==> src/rtl/pipe_ctrl_if.sv <==
// Stall/flush/redirect bundle between the pipeline stages and pipe_ctrl.
// master = pipeline side, slave = controller side.
interface pipe_ctrl_if #(
  parameter int PC_WIDTH  = 32,
  parameter int CNT_WIDTH = 32
);
  logic                 stallreq_if;
  logic                 stallreq_id;
  logic                 stallreq_ex;
  logic                 stallreq_mem;
  logic                 branch_req;
  logic [PC_WIDTH-1:0]  branch_target;
  logic                 trap_req;
  logic [PC_WIDTH-1:0]  trap_vector;
  logic                 branch_ack;
  logic                 trap_ack;
  logic [4:0]           stall;
  logic [4:0]           flush;
  logic [PC_WIDTH-1:0]  new_pc;
  logic                 new_pc_valid;
  logic                 timeout;
  logic [CNT_WIDTH-1:0] stall_cnt;

  modport master (
    output stallreq_if, stallreq_id,
    output stallreq_ex, stallreq_mem,
    output branch_req, branch_target,
    output trap_req, trap_vector,
    input  branch_ack, trap_ack,
    input  stall, flush,
    input  new_pc, new_pc_valid,
    input  timeout, stall_cnt
  );

  modport slave (
    input  stallreq_if, stallreq_id,
    input  stallreq_ex, stallreq_mem,
    input  branch_req, branch_target,
    input  trap_req, trap_vector,
    output branch_ack, trap_ack,
    output stall, flush,
    output new_pc, new_pc_valid,
    output timeout, stall_cnt
  );
endinterface

==> src/rtl/pipe_ctrl.sv <==
// Central stall/flush/redirect controller for the 5-stage pipeline,
// with registered PC redirect, stall watchdog and stall-cycle counter.
module pipe_ctrl #(
  parameter int PC_WIDTH      = 32,
  parameter int STALL_TIMEOUT = 1024,
  parameter int CNT_WIDTH     = 32
) (
  input logic        clk,
  input logic        rst,
  pipe_ctrl_if.slave bus
);

  localparam logic [1:0] S_RUN   = 2'd0;
  localparam logic [1:0] S_TRAP  = 2'd1;
  localparam logic [1:0] S_REDIR = 2'd2;
  localparam logic [1:0] S_HALT  = 2'd3;

  localparam int WD_W = $clog2(STALL_TIMEOUT + 1);

  logic [1:0]           r_state;
  logic [PC_WIDTH-1:0]  r_new_pc;
  logic                 r_new_pc_valid;
  logic                 r_timeout;
  logic [CNT_WIDTH-1:0] r_stall_cnt;
  logic [WD_W-1:0]      r_wdog;

  logic [4:0] w_stall;
  logic [4:0] w_flush;
  logic       w_branch_ack;
  logic       w_trap_ack;
  logic       w_stalled;
  logic       w_wd_fire;

  always_comb begin
    w_stall      = '0;
    w_flush      = '0;
    w_branch_ack = 1'b0;
    w_trap_ack   = 1'b0;
    if (rst) begin
      unique case (r_state)
        S_RUN: begin
          if (bus.stallreq_mem) begin
            w_stall = 5'b01111;
            w_flush = 5'b10000;
          end else if (bus.stallreq_ex) begin
            w_stall = 5'b00111;
            w_flush = 5'b01000;
          end else if (bus.stallreq_id) begin
            w_stall = 5'b00011;
            w_flush = 5'b00100;
          end else if (bus.stallreq_if) begin
            w_stall = 5'b00001;
            w_flush = 5'b00010;
          end
          // Redirects wait until the data bus is ready; trap beats branch.
          if (!bus.stallreq_mem) begin
            if (bus.trap_req) begin
              w_trap_ack = 1'b1;
              w_flush    = w_flush | 5'b01110;
              w_stall    = w_stall & ~5'b01110;
            end else if (bus.branch_req) begin
              w_branch_ack = 1'b1;
              w_flush      = w_flush | 5'b00110;
              w_stall      = w_stall & ~5'b00110;
            end
          end
        end
        S_TRAP, S_REDIR: w_flush = 5'b00010;
        S_HALT:          w_stall = 5'b11111;
        default: ;
      endcase
    end
  end

  assign w_stalled = w_stall[0];
  assign w_wd_fire = w_stalled && (r_state != S_HALT)
                  && (r_wdog == WD_W'(STALL_TIMEOUT - 1));

  always_ff @(posedge clk or negedge rst) begin
    if (!rst) begin
      r_state        <= S_RUN;
      r_new_pc       <= '0;
      r_new_pc_valid <= 1'b0;
      r_timeout      <= 1'b0;
      r_stall_cnt    <= '0;
      r_wdog         <= '0;
    end else begin
      r_new_pc_valid <= 1'b0;
      if (w_stalled && (r_stall_cnt != '1))
        r_stall_cnt <= r_stall_cnt + 1'b1;
      if (!w_stalled)
        r_wdog <= '0;
      else if (r_state != S_HALT)
        r_wdog <= r_wdog + 1'b1;
      if (w_wd_fire) begin
        r_timeout <= 1'b1;
        r_state   <= S_HALT;
      end else begin
        unique case (r_state)
          S_RUN: begin
            if (w_trap_ack) begin
              r_state        <= S_TRAP;
              r_new_pc       <= bus.trap_vector;
              r_new_pc_valid <= 1'b1;
            end else if (w_branch_ack) begin
              r_state        <= S_REDIR;
              r_new_pc       <= bus.branch_target;
              r_new_pc_valid <= 1'b1;
            end
          end
          S_TRAP, S_REDIR: r_state <= S_RUN;
          S_HALT:          r_state <= S_HALT;
          default:         r_state <= S_RUN;
        endcase
      end
    end
  end

  assign bus.stall        = w_stall;
  assign bus.flush        = w_flush;
  assign bus.branch_ack   = w_branch_ack;
  assign bus.trap_ack     = w_trap_ack;
  assign bus.new_pc       = r_new_pc;
  assign bus.new_pc_valid = r_new_pc_valid;
  assign bus.timeout      = r_timeout;
  assign bus.stall_cnt    = r_stall_cnt;

endmodule

==> src/flat_wrapper.sv <==
// flat-port wrapper written by rule: the top's interface ports become plain ports
module pipe_ctrl_flat 
#(
  parameter int PC_WIDTH      = 32,
  parameter int STALL_TIMEOUT = 1024,
  parameter int CNT_WIDTH     = 32
)
  (clk, rst, bus_stallreq_if, bus_stallreq_id, bus_stallreq_ex, bus_stallreq_mem, bus_branch_req, bus_branch_target, bus_trap_req, bus_trap_vector, bus_branch_ack, bus_trap_ack, bus_stall, bus_flush, bus_new_pc, bus_new_pc_valid, bus_timeout, bus_stall_cnt);
  pipe_ctrl_if #(.PC_WIDTH(PC_WIDTH), .CNT_WIDTH(CNT_WIDTH)) bus_i ();
  input logic clk;
  input logic rst;
  input wire logic [$bits(bus_i.stallreq_if)-1:0] bus_stallreq_if;
  input wire logic [$bits(bus_i.stallreq_id)-1:0] bus_stallreq_id;
  input wire logic [$bits(bus_i.stallreq_ex)-1:0] bus_stallreq_ex;
  input wire logic [$bits(bus_i.stallreq_mem)-1:0] bus_stallreq_mem;
  input wire logic [$bits(bus_i.branch_req)-1:0] bus_branch_req;
  input wire logic [$bits(bus_i.branch_target)-1:0] bus_branch_target;
  input wire logic [$bits(bus_i.trap_req)-1:0] bus_trap_req;
  input wire logic [$bits(bus_i.trap_vector)-1:0] bus_trap_vector;
  output wire logic [$bits(bus_i.branch_ack)-1:0] bus_branch_ack;
  output wire logic [$bits(bus_i.trap_ack)-1:0] bus_trap_ack;
  output wire logic [$bits(bus_i.stall)-1:0] bus_stall;
  output wire logic [$bits(bus_i.flush)-1:0] bus_flush;
  output wire logic [$bits(bus_i.new_pc)-1:0] bus_new_pc;
  output wire logic [$bits(bus_i.new_pc_valid)-1:0] bus_new_pc_valid;
  output wire logic [$bits(bus_i.timeout)-1:0] bus_timeout;
  output wire logic [$bits(bus_i.stall_cnt)-1:0] bus_stall_cnt;
  assign bus_i.stallreq_if = bus_stallreq_if;
  assign bus_i.stallreq_id = bus_stallreq_id;
  assign bus_i.stallreq_ex = bus_stallreq_ex;
  assign bus_i.stallreq_mem = bus_stallreq_mem;
  assign bus_i.branch_req = bus_branch_req;
  assign bus_i.branch_target = bus_branch_target;
  assign bus_i.trap_req = bus_trap_req;
  assign bus_i.trap_vector = bus_trap_vector;
  assign bus_branch_ack = bus_i.branch_ack;
  assign bus_trap_ack = bus_i.trap_ack;
  assign bus_stall = bus_i.stall;
  assign bus_flush = bus_i.flush;
  assign bus_new_pc = bus_i.new_pc;
  assign bus_new_pc_valid = bus_i.new_pc_valid;
  assign bus_timeout = bus_i.timeout;
  assign bus_stall_cnt = bus_i.stall_cnt;
  pipe_ctrl #(.PC_WIDTH(PC_WIDTH), .STALL_TIMEOUT(STALL_TIMEOUT), .CNT_WIDTH(CNT_WIDTH)) u_core (.clk(clk), .rst(rst), .bus(bus_i));
endmodule
==> config.mk <==
export PLATFORM = ihp-sg13g2
export DESIGN_NAME = pipe_ctrl_flat
export DESIGN_NICKNAME = d
export VERILOG_FILES = /design/src/rtl/pipe_ctrl_if.sv /design/src/rtl/pipe_ctrl.sv /design/src/flat_wrapper.sv
export SDC_FILE = /design/constraint.sdc
export NUM_CORES = 1
export LEC_CHECK = 0
export ABC_CLOCK_PERIOD_IN_PS = 2850
export BUFFER_PORTS_ARGS = -buffer_cell sg13g2_buf_2
export CAP_MARGIN = 20
export CORE_MARGIN = 20
export CORE_UTILIZATION = 55
export CTS_CLUSTER_SIZE = 8
export DETAILED_ROUTE_END_ITERATION = 8
export PLACE_DENSITY = 0.9
export SETUP_SLACK_MARGIN = 0.4
export SKIP_LAST_GASP = 1
export SLEW_MARGIN = 20
export SYNTH_ARGS = -nofsm -noshare
export SYNTH_HDL_FRONTEND = slang
export SYNTH_SLANG_ARGS = --single-unit
==> constraint.sdc <==
create_clock -name clk -period 2.85 [get_ports clk]
set_clock_uncertainty 0.1 [all_clocks]
set_input_delay 0.285 -clock clk [delete_from_list [all_inputs] [get_ports clk]]
set_output_delay 0.285 -clock clk [all_outputs]
set_load 0.005 [all_outputs]
# After elaboration in Yosys (flattened, before gate mapping)
# Index checks and enable logic that the tools add are counted.
# op_classes
n_addsub	2
eq_ne	8
n_mux	39
bitwise_logic	1
reduce_logical	7
# ops
cell	count
32-bit two-way mux	2
5-bit two-way mux	8
32-bit by 1-bit adder with 32-bit output (second input constant)	1
32-bit != test (second input constant)	1
11-bit two-way mux	2
5-bit one-hot mux with 2 select lines	2
4-bit two-way mux	4
1-bit two-way mux	14
11-bit by 1-bit adder with 11-bit output (second input constant)	1
11-bit by 10-bit equality test with 1-bit output (second input constant)	1
2-bit two-way mux	4
3-bit two-way mux	2
2-bit one-hot mux with 3 select lines	1
2-bit equality test (second input constant)	2
4-bit by 3-bit != test with 1-bit output (second input constant)	1
1-bit logical AND	3
3-bit AND reduction	1
2-bit by 1-bit equality test with 1-bit output (second input constant)	1
2-bit logical NOT	1
2-bit by 1-bit != test with 1-bit output (second input constant)	1
2-bit != test (second input constant)	1
2-bit nonzero test	1
2-bit OR reduction	1
1-bit inverter	1
# totals
register_bits	79
inputBits	72

# Longest topological paths before layout
# logic_depth
depth_word	13
mapped_depth	8
mapped_depth_nobuf	6

# Least setup slack after synthesis
# OpenSTA, ideal clock, no wires.
# synth_path
path_kind	in2reg
from	input bus_stallreq_mem
to	register u_core.r_new_pc[0] (netlist: u_core.bus.new_pc[0])
setup_time_ps	122
t_arrival_ps	1147
t_required_ps	2628
setup_slack_ps	1481
cell_stages	7
cell_sequence	or4_1 -> nand3_1 -> nor2_1 -> a221oi_1 -> buf_4 -> buf_4 -> mux2_1
# synth_via
elab_chain_cells	10
elab_cells_between_ends	18
# synth_lines
element	line_no	source
start, declared	flat_wrapper.sv:15	input wire logic [$bits(bus_i.stallreq_mem)-1:0] bus_stallreq_mem;
5-bit two-way mux	pipe_ctrl.sv:42	if (bus.stallreq_mem) begin
3-bit two-way mux	pipe_ctrl.sv:61	end else if (bus.branch_req) begin
4-bit two-way mux	pipe_ctrl.sv:57	if (bus.trap_req) begin
4-bit two-way mux	pipe_ctrl.sv:56	if (!bus.stallreq_mem) begin
5-bit one-hot mux with 2 select lines	pipe_ctrl.sv:40	unique case (r_state)
5-bit two-way mux	pipe_ctrl.sv:39	if (rst) begin
1-bit logical AND	pipe_ctrl.sv:76	assign w_wd_fire = w_stalled && (r_state != S_HALT)
1-bit logical AND	pipe_ctrl.sv:77	&& (r_wdog == WD_W'(STALL_TIMEOUT - 1));
1-bit inverter (no line)	--	
3-bit AND reduction (no line)	--	
end signal, assigned	pipe_ctrl.sv:103	r_new_pc <= bus.trap_vector;
end signal, assigned	pipe_ctrl.sv:107	r_new_pc <= bus.branch_target;
end, declared	pipe_ctrl.sv:21	logic [PC_WIDTH-1:0] r_new_pc;
# Parallel ways exist; a longest one is shown, timed or not.
# A chain may end at the register's enable or synchronous reset.

# Worst setup path in the final report
# layout_path
from	input rst
to	output bus_stall[0]
# layout_via
elab_chain_cells	1
# layout_lines
element	line_no	source
start, declared	flat_wrapper.sv:11	input logic rst;
5-bit two-way mux	pipe_ctrl.sv:39	
end, declared	flat_wrapper.sv:22	output wire logic [$bits(bus_i.stall)-1:0] bus_stall;
# No other way between the ends.

==> results.py <==
metrics = {
    "status": {
        "status": "complete, but fails checks",
        "violations": "max-fanout violations",
    },
    "clocking": {
        "clk_latency_ns": 0.33,
        "cts.path.max_buffers": 2,
        "cts_hold_buffers": 0,
        "cts_made_buffers": 17,
        "htree_levels": 4,
        "cts_sinks": 79,
        "clkTransAtPathRegs_ns": 0.03,
        "cts_tree": "done",
        "cts_resized": 0,
        "cts_setup_buffers": 0,
        "ctsRootBufferMaster": "buf_4",
    },
    "floorplanning": {
        "die_area_sq_um": 23700,
        "core_sq_um": 12400,
        "tapCellCount": 0,
        "rows": 29,
        "die_h_um": 154,
        "die_w_um": 154,
        "io_pins": 150,
        "start_util_pct": 57.4,
    },
    "synth": {
        "ys_seq_area_share_pct": 54.3,
        "ys_ff_latch": 79,
        "netlist_area_sq_um": 7130,
        "yosysTopAreaCell": "dfrbpq_1",
        "synth_warnings": 1,
        "synth_area_leaders": "dfrbpq_1 (54%), mux2_1 (17%), xnor2_1 (4.7%)",
        "postSynthAreaPerCell_sq_um": 20.3,
        "syn_inst": 351,
        "post-synth-top-count-cell": "dfrbpq_1",
        "synth_flop_cell": "dfrbpq_1",
        "yosysTopAreaCellShare_pct": 54.3,
        "syn_nets": 423,
        "synth_cell_types": 30,
        "synthTopCellsByCount": "dfrbpq_1 (79), mux2_1 (67), xnor2_1 (23), nand2_1 (20), nand3_1 (20)",
    },
    "sta": {
        "clock.fmax_mhz": 514,
        "fanout_violations": 1,
        "slew_viol_final": 0,
        "finalCritPeriodShare_pct": 68.2,
        "worst_pin_slew_ns": 0.552,
        "rsz0062_at_grt": "no",
        "hold_violations": 0,
        "setup_tns_ns": 0,
        "setup_violations": 0,
        "period_minus_slack_ns": 1.94,
        "slew_headroom_pct": 78.0,
    },
    "critical_path": {
        "crit_family": "buffers and inverters",
        "max_stage_delay_ns": 0.36,
        "critical_path_class": "in2out",
        "worstPathArrival_ns": 1.56,
        "cp.required_ns": 2.47,
        "worst_setup_path_end_kind": "primary output",
        "startpoint": "rst",
        "r2r_start": "u_core.r_state[0]",
        "path_buf_inv": 5,
        "path_cells": "buf_2 -> buf_1 -> nand3_1 -> buf_1 -> and2_1 -> inv_1 -> buf_2",
        "cp_max_fo": 8,
        "crit_path_start_kind": "primary input",
        "slowest_stage": "nand3_1",
    },
    "pwr": {
        "p_total_mw": 2.49,
        "leakage_nw": 280,
        "p_per_area_nw_per_um2": 279,
        "peakVddDrop_uv": 2450,
    },
    "route": {
        "routed_via_density": 6.09,
        "drt-wirelength-per-cell_um": 29.1,
        "drc": 0,
        "drtIter0Drc": 240,
        "num_vias": 3220,
        "wl_um": 15400,
        "firstDrtPassIters": 4,
        "ant_nets": 0,
    },
    "place": {
        "port_buffers": 148,
        "gp_congestion": 0.624,
        "dpl_cell_area_sq_um": 8510,
        "hpwlAfterDp_um": 12500,
    },
    "global_route": {
        "grt_pass1_wl_um": 23700,
        "antenna_found_initial": 0,
        "grt_max_degree": 17,
        "grt_overflow": 0,
        "grt_usage_pct": 8.97,
        "grt_pass1_vias": 3386,
    },
    "layout": {
        "final_nets": 602,
        "syn2layout_area_growth_pct": 25.0,
        "final_area_sq_um": 8910,
        "n_fill_cell": 553,
        "diodes": 0,
        "multi_input_area_sq_um": 3010,
        "ff_latch_area_sq_um": 3870,
        "drive_gt1_share_pct": 31.9,
    },
    "hold_path": {
        "hp-class": "in2async",
    },
    "run": {
        "cap_violations": 0,
    },
}
[cells by family after synthesis]
kind of cell           after synthesis  synth area share, %
AND/OR/NAND/NOR                    111                 14.7
flip-flops                          79                 54.3
multiplexers                        67                 17.1
buffers and inverters               32                 3.44
AO/OA/AOI/OAI                       31                 4.28
XOR/XNOR                            30                 6.11
other                                1                0.102
[sequential cells by signal (all words and copies together) (netlist names)]
signal / flops
u_core.bus.timeout: 1
u_core.bus.new_pc_valid: 1
u_core.r_wdog: 11
u_core.bus.stall_cnt: 32
u_core.bus.new_pc: 32
u_core.r_state: 2
[per-layer routing]
metal	wire length [um]	up-vias	GRT usage, %
Metal1	-	1641	-
Metal2	7840	1491	22.5
Metal3	7000	88	14.2
Metal4	535	0	0.232
Metal5	0	-	0
[layout make-up]
class	count	area share, %
flip-flops and latches	79	43.4
repair buffers	175	17.3
clock buffers	17	4.40
clock inverters	1	0.0611
inverters	17	1.04
tie cells	1	0.0814
multi-input cells	239	33.7
[final timing paths]
path / slack (ns) / cells past startpoint / to
max: 0.91 / 7 / bus_stall[0]
min: 0.10 / 1 / u_core.bus.new_pc[10]
max reg2reg: 0.99 / 8 / u_core.bus.stall_cnt[29]
min reg2reg: 0.19 / 1 / u_core.bus.stall_cnt[24]
max in group asynchronous: 1.44 / 6 / u_core.bus.stall_cnt[18]
min in group clk: 0.10 / 3 / u_core.r_state[1]
[worst register-to-register path, delay by kind of cell (launching register included)]
kind	cells	stage delay [ns]
AOI/OAI and AO/OA	1	0.14
xor gates and xnor gates	1	0.13
buffers and inverters	3	0.59
DFF	1	0.19
and+or+nand+nor	3	0.59
[metrics by stage]
stage | std cells | hold slack (ns) | worst slack [ns] | utilization (%)
detailed placement | 511 | 0.186 | 0.808 | 68.6
global route | 529 | 0.0850 | 0.738 | 71.8
finish | 529 | 0.103 | 0.905 | 71.8
global placement | 511 | 0.178 | 0.917 | 68.6
CTS | 529 | 0.0911 | 0.912 | 71.8
floorplan | 351 | 0.171 | 1.48 | -
[cell usage in the layout, fill, tap and decap left out]
cell,count
buf_4,1
xor2_1,7
a21oi_1,12
dfrbpq_1,79
nor4_2,1
tielo,1
or4_1,2
nor2_1,16
nor3_2,2
buf_1,27
inv_1,18
a21oi_2,1
and4_1,4
and2_1,6
nand4_1,15
nand2_1,20
nor4_1,2
mux2_1,67
a21o_1,3
xnor2_1,23
and3_1,5
nor3_1,6
o21ai_1,13
buf_8,16
nand2b_1,7
nand3_1,20
buf_2,148
or2_1,3
a221oi_1,1
a22oi_1,1
nor2b_1,2
[report_power, final]
| part | total [mW] | internal, mW | switching [mW] |
|---|---|---|---|
| Sequential | 1.61 | 1.56 | 0.0498 |
| Clock | 0.694 | 0.423 | 0.270 |
| Combinational | 0.181 | 0.0959 | 0.0847 |
(Power assumes the default switching activity.)
